**src/rtl/demux4_stream_if.sv**
```systemverilog
// Handshake bundle for the 1-to-4 stream demux: one producer channel in,
// four consumer channels out, plus the per-channel delivered-word counters.
interface demux4_stream_if #(
  parameter int WIDTH   = 8,
  parameter int COUNT_W = 8
);
  logic [WIDTH-1:0]   din;
  logic [1:0]         select;
  logic               in_valid;
  logic               in_ready;

  logic [WIDTH-1:0]   dout1, dout2, dout3, dout4;
  logic               dout1_valid, dout2_valid, dout3_valid, dout4_valid;
  logic               dout1_ready, dout2_ready, dout3_ready, dout4_ready;
  logic [COUNT_W-1:0] cnt1, cnt2, cnt3, cnt4;

  modport slave (
    input  din, select, in_valid,
    input  dout1_ready, dout2_ready, dout3_ready, dout4_ready,
    output in_ready,
    output dout1, dout2, dout3, dout4,
    output dout1_valid, dout2_valid, dout3_valid, dout4_valid,
    output cnt1, cnt2, cnt3, cnt4
  );

  modport master (
    output din, select, in_valid,
    output dout1_ready, dout2_ready, dout3_ready, dout4_ready,
    input  in_ready,
    input  dout1, dout2, dout3, dout4,
    input  dout1_valid, dout2_valid, dout3_valid, dout4_valid,
    input  cnt1, cnt2, cnt3, cnt4
  );
endinterface

```
**src/rtl/demux4_stream.sv**
```systemverilog
// Registered 1-to-4 stream demultiplexer with a one-entry output buffer and
// a wrapping delivered-word counter per output channel.
module demux4_stream #(
  parameter int WIDTH   = 8,
  parameter int COUNT_W = 8
) (
  input  logic           clk,
  input  logic           rst_n,
  demux4_stream_if.slave bus
);

  typedef enum logic {IDLE, HOLD} state_e;

  state_e             state_q;
  logic [1:0]         buf_sel_q;
  logic [3:0]         vld_q;
  logic [WIDTH-1:0]   dout_q [4];
  logic [COUNT_W-1:0] cnt_q  [4];
  logic [COUNT_W-1:0] cnt_d  [4];

  logic [3:0] out_ready;
  logic       sel_ready;
  logic       in_ready;
  logic       deliver;
  logic       accept;

  assign out_ready = {bus.dout4_ready, bus.dout3_ready, bus.dout2_ready, bus.dout1_ready};
  // Only the channel holding the word can drain it; other readies are ignored.
  assign sel_ready = out_ready[buf_sel_q];
  assign in_ready  = rst_n && ((state_q == IDLE) || sel_ready);
  assign deliver   = (state_q == HOLD) && sel_ready;
  assign accept    = bus.in_valid && in_ready;

  always_comb begin
    // NOTE: every element gets its default before the conditional update, so no latch is inferred.
    for (int k = 0; k < 4; k++) cnt_d[k] = cnt_q[k];
    if (deliver) cnt_d[buf_sel_q] = cnt_q[buf_sel_q] + COUNT_W'(1);
  end

  always_ff @(posedge clk) begin
    // NOTE: output data registers are reset too, so douts read 0 from the first reset edge.
    if (!rst_n) begin
      state_q   <= IDLE;
      buf_sel_q <= '0;
      vld_q     <= '0;
      for (int k = 0; k < 4; k++) begin
        dout_q[k] <= '0;
        cnt_q[k]  <= '0;
      end
    end else begin
      for (int k = 0; k < 4; k++) cnt_q[k] <= cnt_d[k];

      case (state_q)
        IDLE:    if (accept) state_q <= HOLD;
        HOLD:    if (deliver && !accept) state_q <= IDLE;
        default: state_q <= IDLE;
      endcase

      // A refill on the draining edge replaces the word with no bubble.
      if (accept) begin
        buf_sel_q <= bus.select;
        vld_q     <= 4'b0001 << bus.select;
        for (int k = 0; k < 4; k++)
          dout_q[k] <= (bus.select == 2'(k)) ? bus.din : '0;
      end else if (deliver) begin
        vld_q <= '0;
        for (int k = 0; k < 4; k++) dout_q[k] <= '0;
      end
    end
  end

  assign bus.in_ready    = in_ready;
  assign bus.dout1       = dout_q[0];
  assign bus.dout2       = dout_q[1];
  assign bus.dout3       = dout_q[2];
  assign bus.dout4       = dout_q[3];
  assign bus.dout1_valid = vld_q[0];
  assign bus.dout2_valid = vld_q[1];
  assign bus.dout3_valid = vld_q[2];
  assign bus.dout4_valid = vld_q[3];
  assign bus.cnt1        = cnt_q[0];
  assign bus.cnt2        = cnt_q[1];
  assign bus.cnt3        = cnt_q[2];
  assign bus.cnt4        = cnt_q[3];

endmodule

```
**src/flat_wrapper.sv**
```systemverilog
// flat-port wrapper written by rule: the top's interface ports become plain ports
module demux4_stream_flat 
#(
  parameter int WIDTH   = 8,
  parameter int COUNT_W = 8
)
  (clk, rst_n, bus_din, bus_select, bus_in_valid, bus_dout1_ready, bus_dout2_ready, bus_dout3_ready, bus_dout4_ready, bus_in_ready, bus_dout1, bus_dout2, bus_dout3, bus_dout4, bus_dout1_valid, bus_dout2_valid, bus_dout3_valid, bus_dout4_valid, bus_cnt1, bus_cnt2, bus_cnt3, bus_cnt4);
  demux4_stream_if #(.WIDTH(WIDTH), .COUNT_W(COUNT_W)) bus_i ();
  input  logic clk;
  input  logic rst_n;
  input wire logic [$bits(bus_i.din)-1:0] bus_din;
  input wire logic [$bits(bus_i.select)-1:0] bus_select;
  input wire logic [$bits(bus_i.in_valid)-1:0] bus_in_valid;
  input wire logic [$bits(bus_i.dout1_ready)-1:0] bus_dout1_ready;
  input wire logic [$bits(bus_i.dout2_ready)-1:0] bus_dout2_ready;
  input wire logic [$bits(bus_i.dout3_ready)-1:0] bus_dout3_ready;
  input wire logic [$bits(bus_i.dout4_ready)-1:0] bus_dout4_ready;
  output wire logic [$bits(bus_i.in_ready)-1:0] bus_in_ready;
  output wire logic [$bits(bus_i.dout1)-1:0] bus_dout1;
  output wire logic [$bits(bus_i.dout2)-1:0] bus_dout2;
  output wire logic [$bits(bus_i.dout3)-1:0] bus_dout3;
  output wire logic [$bits(bus_i.dout4)-1:0] bus_dout4;
  output wire logic [$bits(bus_i.dout1_valid)-1:0] bus_dout1_valid;
  output wire logic [$bits(bus_i.dout2_valid)-1:0] bus_dout2_valid;
  output wire logic [$bits(bus_i.dout3_valid)-1:0] bus_dout3_valid;
  output wire logic [$bits(bus_i.dout4_valid)-1:0] bus_dout4_valid;
  output wire logic [$bits(bus_i.cnt1)-1:0] bus_cnt1;
  output wire logic [$bits(bus_i.cnt2)-1:0] bus_cnt2;
  output wire logic [$bits(bus_i.cnt3)-1:0] bus_cnt3;
  output wire logic [$bits(bus_i.cnt4)-1:0] bus_cnt4;
  assign bus_i.din = bus_din;
  assign bus_i.select = bus_select;
  assign bus_i.in_valid = bus_in_valid;
  assign bus_i.dout1_ready = bus_dout1_ready;
  assign bus_i.dout2_ready = bus_dout2_ready;
  assign bus_i.dout3_ready = bus_dout3_ready;
  assign bus_i.dout4_ready = bus_dout4_ready;
  assign bus_in_ready = bus_i.in_ready;
  assign bus_dout1 = bus_i.dout1;
  assign bus_dout2 = bus_i.dout2;
  assign bus_dout3 = bus_i.dout3;
  assign bus_dout4 = bus_i.dout4;
  assign bus_dout1_valid = bus_i.dout1_valid;
  assign bus_dout2_valid = bus_i.dout2_valid;
  assign bus_dout3_valid = bus_i.dout3_valid;
  assign bus_dout4_valid = bus_i.dout4_valid;
  assign bus_cnt1 = bus_i.cnt1;
  assign bus_cnt2 = bus_i.cnt2;
  assign bus_cnt3 = bus_i.cnt3;
  assign bus_cnt4 = bus_i.cnt4;
  demux4_stream #(.WIDTH(WIDTH), .COUNT_W(COUNT_W)) u_core (.clk(clk), .rst_n(rst_n), .bus(bus_i));
endmodule
```
**config.mk**
```make
export PLATFORM = asap7
export DESIGN_NAME = demux4_stream_flat
export DESIGN_NICKNAME = d
export VERILOG_FILES = /design/src/rtl/demux4_stream_if.sv /design/src/rtl/demux4_stream.sv /design/src/flat_wrapper.sv
export SDC_FILE = /design/constraint.sdc
export NUM_CORES = 1
export LEC_CHECK = 0
export BUFFER_PORTS_ARGS = -buffer_cell BUFx2_ASAP7_75t_R
export CELL_PAD_IN_SITES_DETAIL_PLACEMENT = 0
export CELL_PAD_IN_SITES_GLOBAL_PLACEMENT = 1
export CORE_MARGIN = 1
export CORE_UTILIZATION = 44
export CORNER = TC
export CTS_CLUSTER_DIAMETER = 8
export DETAILED_ROUTE_END_ITERATION = 8
export GPL_TIMING_DRIVEN = 0
export PLACE_DENSITY_LB_ADDON = 0.1
export REMOVE_ABC_BUFFERS = 1
export SYNTH_ARGS = -nofsm -noshare
export SYNTH_HDL_FRONTEND = slang
export SYNTH_SLANG_ARGS = --single-unit
```
**constraint.sdc**
```tcl
# times in ps, capacitances in fF
create_clock -name clk -period 342 [get_ports clk]
set_input_delay 68.4 -clock clk [delete_from_list [all_inputs] [get_ports clk]]
set_output_delay 68.4 -clock clk [all_outputs]
set_load 2 [all_outputs]
```
==> results.ini, run 1 <==
[status]
status = finished clean

[critical_path]
arrival_ps = 260
worstSetupPathType = reg2out
crit_required_ps = 274
end_kind = output port
startpoint = u_core.buf_sel_q[0]
startpoint_type = flip-flop
rr_startpoint = u_core.buf_sel_q[0]
cp_max_fo = 6

[sta]
rsz0062_at_grt = no
slew_violations = 0
slew_headroom_pct = 43.16
whs_ps = 25.37
setup_slack_ps = 13.69
period_share_pct = 96.00
clock_skew_ps = 3.893
layout_min_cycle_time_ps = 328.3
tns_ps = 0
max_freq_ghz = 3.046
setup_viol = 0
worstMarginPinSlew_ps = 181.9
hold_viol = 0

[worst_hold_path]
worstHoldPathType = in2reg
hp-start = bus_din[4]

[cts]
cts_htree_levels = 3
clk_latency_ps = 64
cts_max_path_buffers = 2
cts_root_buffer = BUFx4
clk_pin_slew_ps = 26
cts_tree = built
cts_num_sinks = 73
holdBufCountCts = 0
cts_buffers = 9

[yosys]
syn-cell-area_um2 = 53.29
yosys_warnings = 1
yosysUniqueCellTypes = 33
yosys_most_used_dff = DFFHQNx1
ys_seq_area_share_pct = 39.95
synthCells = 396
yosys_register_bits = 73
async_reset_ff_share_pct = 0
syn_avg_cell_area_um2 = 0.1346

[die]
initial_core_util_pct = 45.01
core_um2 = 118.4
dieArea_um2 = 169.1
rows = 40
io_pins = 86
die_w_um = 13.01
die_y_um = 13.01

[drt]
detail-route-antenna-nets = 0
routed_wl_um = 1159
vias_per_cell = 6.843
first_pass_iters = 4
drtIter0Drc = 99
num_vias = 3832
drc = 0
wire_per_inst_um = 2.070

[finish]
layout_common_cells = BUFx2 (86), INVx1 (77), DFFHQNx1 (70)
num_antenna_cells = 0
register_area_um2 = 21.33
nets = 492
drive_gt1_share_pct = 48.75
fillers = 659
finish.utilization_pct = 52.88
multiInputGateArea_um2 = 26.40
area_delta_synth_final_pct = 17.48
layout_commonest_cell = BUFx2
fin_area_um2 = 62.61
fin_cells = 560

[power]
total_power_uw = 548.7
power_density_nw_per_um2 = 8764
ir_drop_mv = 5.311
leakagePower_nw = 60.08

[place]
portBuffers = 85
dp_cells = 537
dp_hpwl_um = 812.1
placed_cell_area_um2 = 59.72
post-place-ws_ps = -51.00
gp_congestion = 0.5474

[global_routing]
grt_usage_pct = 8.487
grt_pass1_wl_um = 1788
overflow = 0
grt_pass1_vias = 3593
grt_max_degree = 52

[run]
maxCapViolCount = 0

kinds of logic after synthesis:
kind of cell / after synthesis / share of synthesized area, %
AO/OA/AOI/OAI: 124 / 32.56
XOR/XNOR: 3 / 0.9029
buffers and inverters: 103 / 10.51
flip-flops: 73 / 39.95
AND/OR/NAND/NOR: 93 / 16.09
flip-flops by register name, summed over array words and instances (netlist names), named ones only:
name              cells
u_core.vld_q          4
u_core.dout_q        32
u_core.buf_sel_q      2
u_core.cnt_q         32
u_core.state_q        1
synthesized netlist by cell type, types with 3 or more instances:
cell	count	share of area (%)
AO211x2	12	5.3
AND2x2	36	5.9
AO32x1	14	3.1
BUFx3	4	0.66
AND4x1	14	2.7
AND3x1	5	0.82
NAND2x1	23	3.8
OA21x2	15	2.9
AO221x1	4	1.1
OA211x2	25	5.5
AO22x2	20	5.5
AO21x1	10	1.6
AO22x1	5	1.2
DFFHQNx1	73	40
OA31x2	4	1.6
NOR2x1	4	0.66
BUFx2	16	2.2
AOI211x1	6	2.0
BUFx6f	4	1.1
INVx1	78	6.4
XNOR2x2	3	0.90
OR3x1	5	0.82
report_power, final:
group          total (mW)  leakage, nW  internal (mW)  switching, mW
Sequential          0.267         16.2          0.260        0.00664
Combinational      0.0691         40.9         0.0298         0.0393
Clock               0.213         2.98          0.114         0.0986
worst max-delay path: stages (launching register included):
cell and delay [ps]:
DFFHQNx2 76, NAND2x1 25, OA211x2 34, OAI21x1 14, AND2x2 23, BUFx2 23
routing by layer:
layer	vias to the layer above	GRT usage [%]	wire length, um
M5	0	3.287	44
M2	2031	18.72	467
M4	50	4.116	116
M6	0	0	0
M3	208	15.78	531
M7	-	0	0
M1	1543	-	-
what timing repair did:
item | 4_1_cts | 5_1_grt
endpoints found under the setup margin | 29 | 0
resized for setup | 4 | 0
setup buffers | 7 | 0
area by class of cell:
cell class	instances	area share, %
well taps	80	3.726
clock buffers	12	2.981
inverters	79	5.612
clock inverters	4	0.5589
flip-flops and latches	73	34.07
repair buffers	92	10.88
multi-input cells	220	42.18
final timing paths:
check	cells past startpoint	slack [ps]	endpoint
max	5	14	bus_in_ready
min	2	25	u_core.dout_q[3][4]
max reg2reg	5	14	u_core.dout_q[1][6]
min reg2reg	2	66	u_core.dout_q[1][0]
(Power assumes the default switching activity.)
==> inputs of run 2 (changes only) <==
--- a/config.mk
+++ b/config.mk
@@ -11,6 +11,7 @@
 export CORE_MARGIN = 1
 export CORE_UTILIZATION = 44
 export CORNER = TC
+export CTS_BUF_LIST = BUFx8_ASAP7_75t_R BUFx16f_ASAP7_75t_R
 export CTS_CLUSTER_DIAMETER = 8
 export DETAILED_ROUTE_END_ITERATION = 8
 export GPL_TIMING_DRIVEN = 0
==> run 2 against run 1 <==
  * Clock skew decreased by 0.32 ps
  * Largest power group unchanged
  * Die area unchanged
  * Maximum frequency about the same
  * Worst hold slack improved by 13 ps
  * Sequential power about the same
  * Via count increased by 0.60%
  * Critical path type unchanged
==> results.ini, run 2 (synthesis gave the netlist of run 1 again) <==
[critical_path]
startpoint = u_core.buf_sel_q[0]
arrival_ps = 260
startpoint_type = flip-flop
rr_endpoint = u_core.cnt_q[0][6]
reg2reg_depth = 5
worstSetupPathType = reg2out
r2r_setup_slack_ps = 18
crit_required_ps = 274
end_kind = output port
cp_max_fo = 9

[finish]
fin_cells = 555
num_antenna_cells = 0
finish.utilization_pct = 52.84
layout_commonest_cell = BUFx2
fin_area_um2 = 62.56
register_area_um2 = 21.32
fillers = 658
reg_top3 = u_core.cnt_q x32, u_core.dout_q x32, u_core.vld_q x4
nets = 487
area_delta_synth_final_pct = 17.40
layout_common_cells = BUFx2 (85), INVx1 (78), DFFHQNx1 (71)
multiInputGateArea_um2 = 26.42
drive_gt1_share_pct = 48.00

[die]
dieArea_um2 = 169.1
core_um2 = 118.4
die_w_um = 13.01
io_pins = 86
initial_core_util_pct = 45.01
die_y_um = 13.01
rows = 40

[drt]
wl_m3_um = 527
routed.top_layer = M5
drc = 0
first_pass_iters = 4
m2Wirelength_um = 464
wl_m4_um = 119
wire_per_inst_um = 2.077
routed_wl_um = 1153
num_vias = 3855
vias_per_cell = 6.946
drtIter0Drc = 109
detail-route-antenna-nets = 0

[global_routing]
grt_usage_pct = 8.450
overflow = 0
grt_pass1_wl_um = 1777
grt_max_degree = 52
grt_pass1_vias = 3565

[cts]
cts_max_path_buffers = 2
cts_num_sinks = 73
cts_htree_levels = 3
clk_pin_slew_ps = 17
cts_tree = built
cts_buffers = 9
holdBufCountCts = 0
cts_root_buffer = BUFx8
clk_latency_ps = 55

[sta]
tns_ps = 0
rsz0062_at_grt = no
max_freq_ghz = 3.047
layout_min_cycle_time_ps = 328.1
setup_slack_ps = 13.86
period_share_pct = 95.95
whs_ps = 37.93
slew_headroom_pct = 47.82
hold_viol = 0
setup_viol = 0
slew_violations = 0
clock_skew_ps = 3.574
worstMarginPinSlew_ps = 167.0

[status]
status = finished clean

[worst_hold_path]
whs_endpoint = u_core.dout_q[3][2]
worstHoldPathType = in2reg
hp-start = bus_din[2]
hold_depth = 2

[power]
seq_power_share_pct = 46.8
p_clk_share_pct = 41.5
ir_drop_mv = 4.100
swShare_pct = 25.83
total_power_uw = 574.4
pwr-share-comb_pct = 11.7
p_switching_uw = 148.3
p_int_uw = 426.0
leakagePower_nw = 59.89
power_density_nw_per_um2 = 9181

[place]
dp_hpwl_um = 812.1
post-place-ws_ps = -51.00
portBuffers = 85
placed_cell_area_um2 = 59.72
dp_cells = 537
gp_congestion = 0.5474

[run]
maxCapViolCount = 0

[run 2: changes by cell type in the layout (fill, tap and decap cells not counted)]
| cell | before | now |
|---|---|---|
| BUFx8 | 0 | 9 |
| BUFx2 | 86 | 85 |
| BUFx4 | 9 | 0 |
| DFFHQNx1 | 70 | 71 |
| DFFHQNx2 | 3 | 2 |
| INVx1 | 77 | 78 |
| AND3x1 | 5 | 4 |
| AND3x2 | 0 | 1 |
| BUFx3 | 7 | 2 |
| BUFx24 | 2 | 0 |
| BUFx16f | 0 | 2 |
[run 2: final cells by class]
class | instances | area share (%)
clock buffers | 11 | 3.542
clock inverters | 5 | 0.6292
inverters | 79 | 5.616
multi-input cells | 220 | 42.23
flip-flops and latches | 73 | 34.07
well taps | 80 | 3.729
repair buffers | 87 | 10.18
[run 2: how the worst max path moves through the flow]
stage	cells after the start	end	slack, ps
final	5	bus_in_ready	14
after global routing	5	bus_in_ready	3
after CTS	5	bus_in_ready	8
after detailed placement	5	u_core.cnt_q[0][4]	-51
after global placement	5	u_core.cnt_q[0][4]	-49
after floorplan	5	u_core.cnt_q[1][5]	2
[run 2: repair_timing]
action | CTS | global route
resized for setup | 3 | 1
pin swaps | 1 | 0
setup buffers | 1 | 1
endpoints found under the hold margin | 0 | 0
setup endpoints to repair | 29 | 16
[run 2: layer usage]
layer  track usage [%]  up-vias
M1                   -     1533
M2               18.72     2045
M3               15.62      226
M4               4.116       51
M5               3.287        0
M6                   0        0
M7                   0        -
[run 2: worst max-delay path: stages (launching register included)]
cell and delay (ps):
DFFHQNx1 80, NAND2x1 18, OA211x2 42, OAI21x1 19, AND2x2 23, BUFx2 21
[run 2: power by group through the flow]
stage               logic, mW  clock network (mW)  registers (mW)
finish                 0.0673               0.238           0.269
CTS                    0.0669               0.240           0.269
detailed placement     0.0664                   0           0.278
global placement       0.0663                   0           0.278
global route           0.0708               0.250           0.269
floorplan              0.0471                   0           0.277
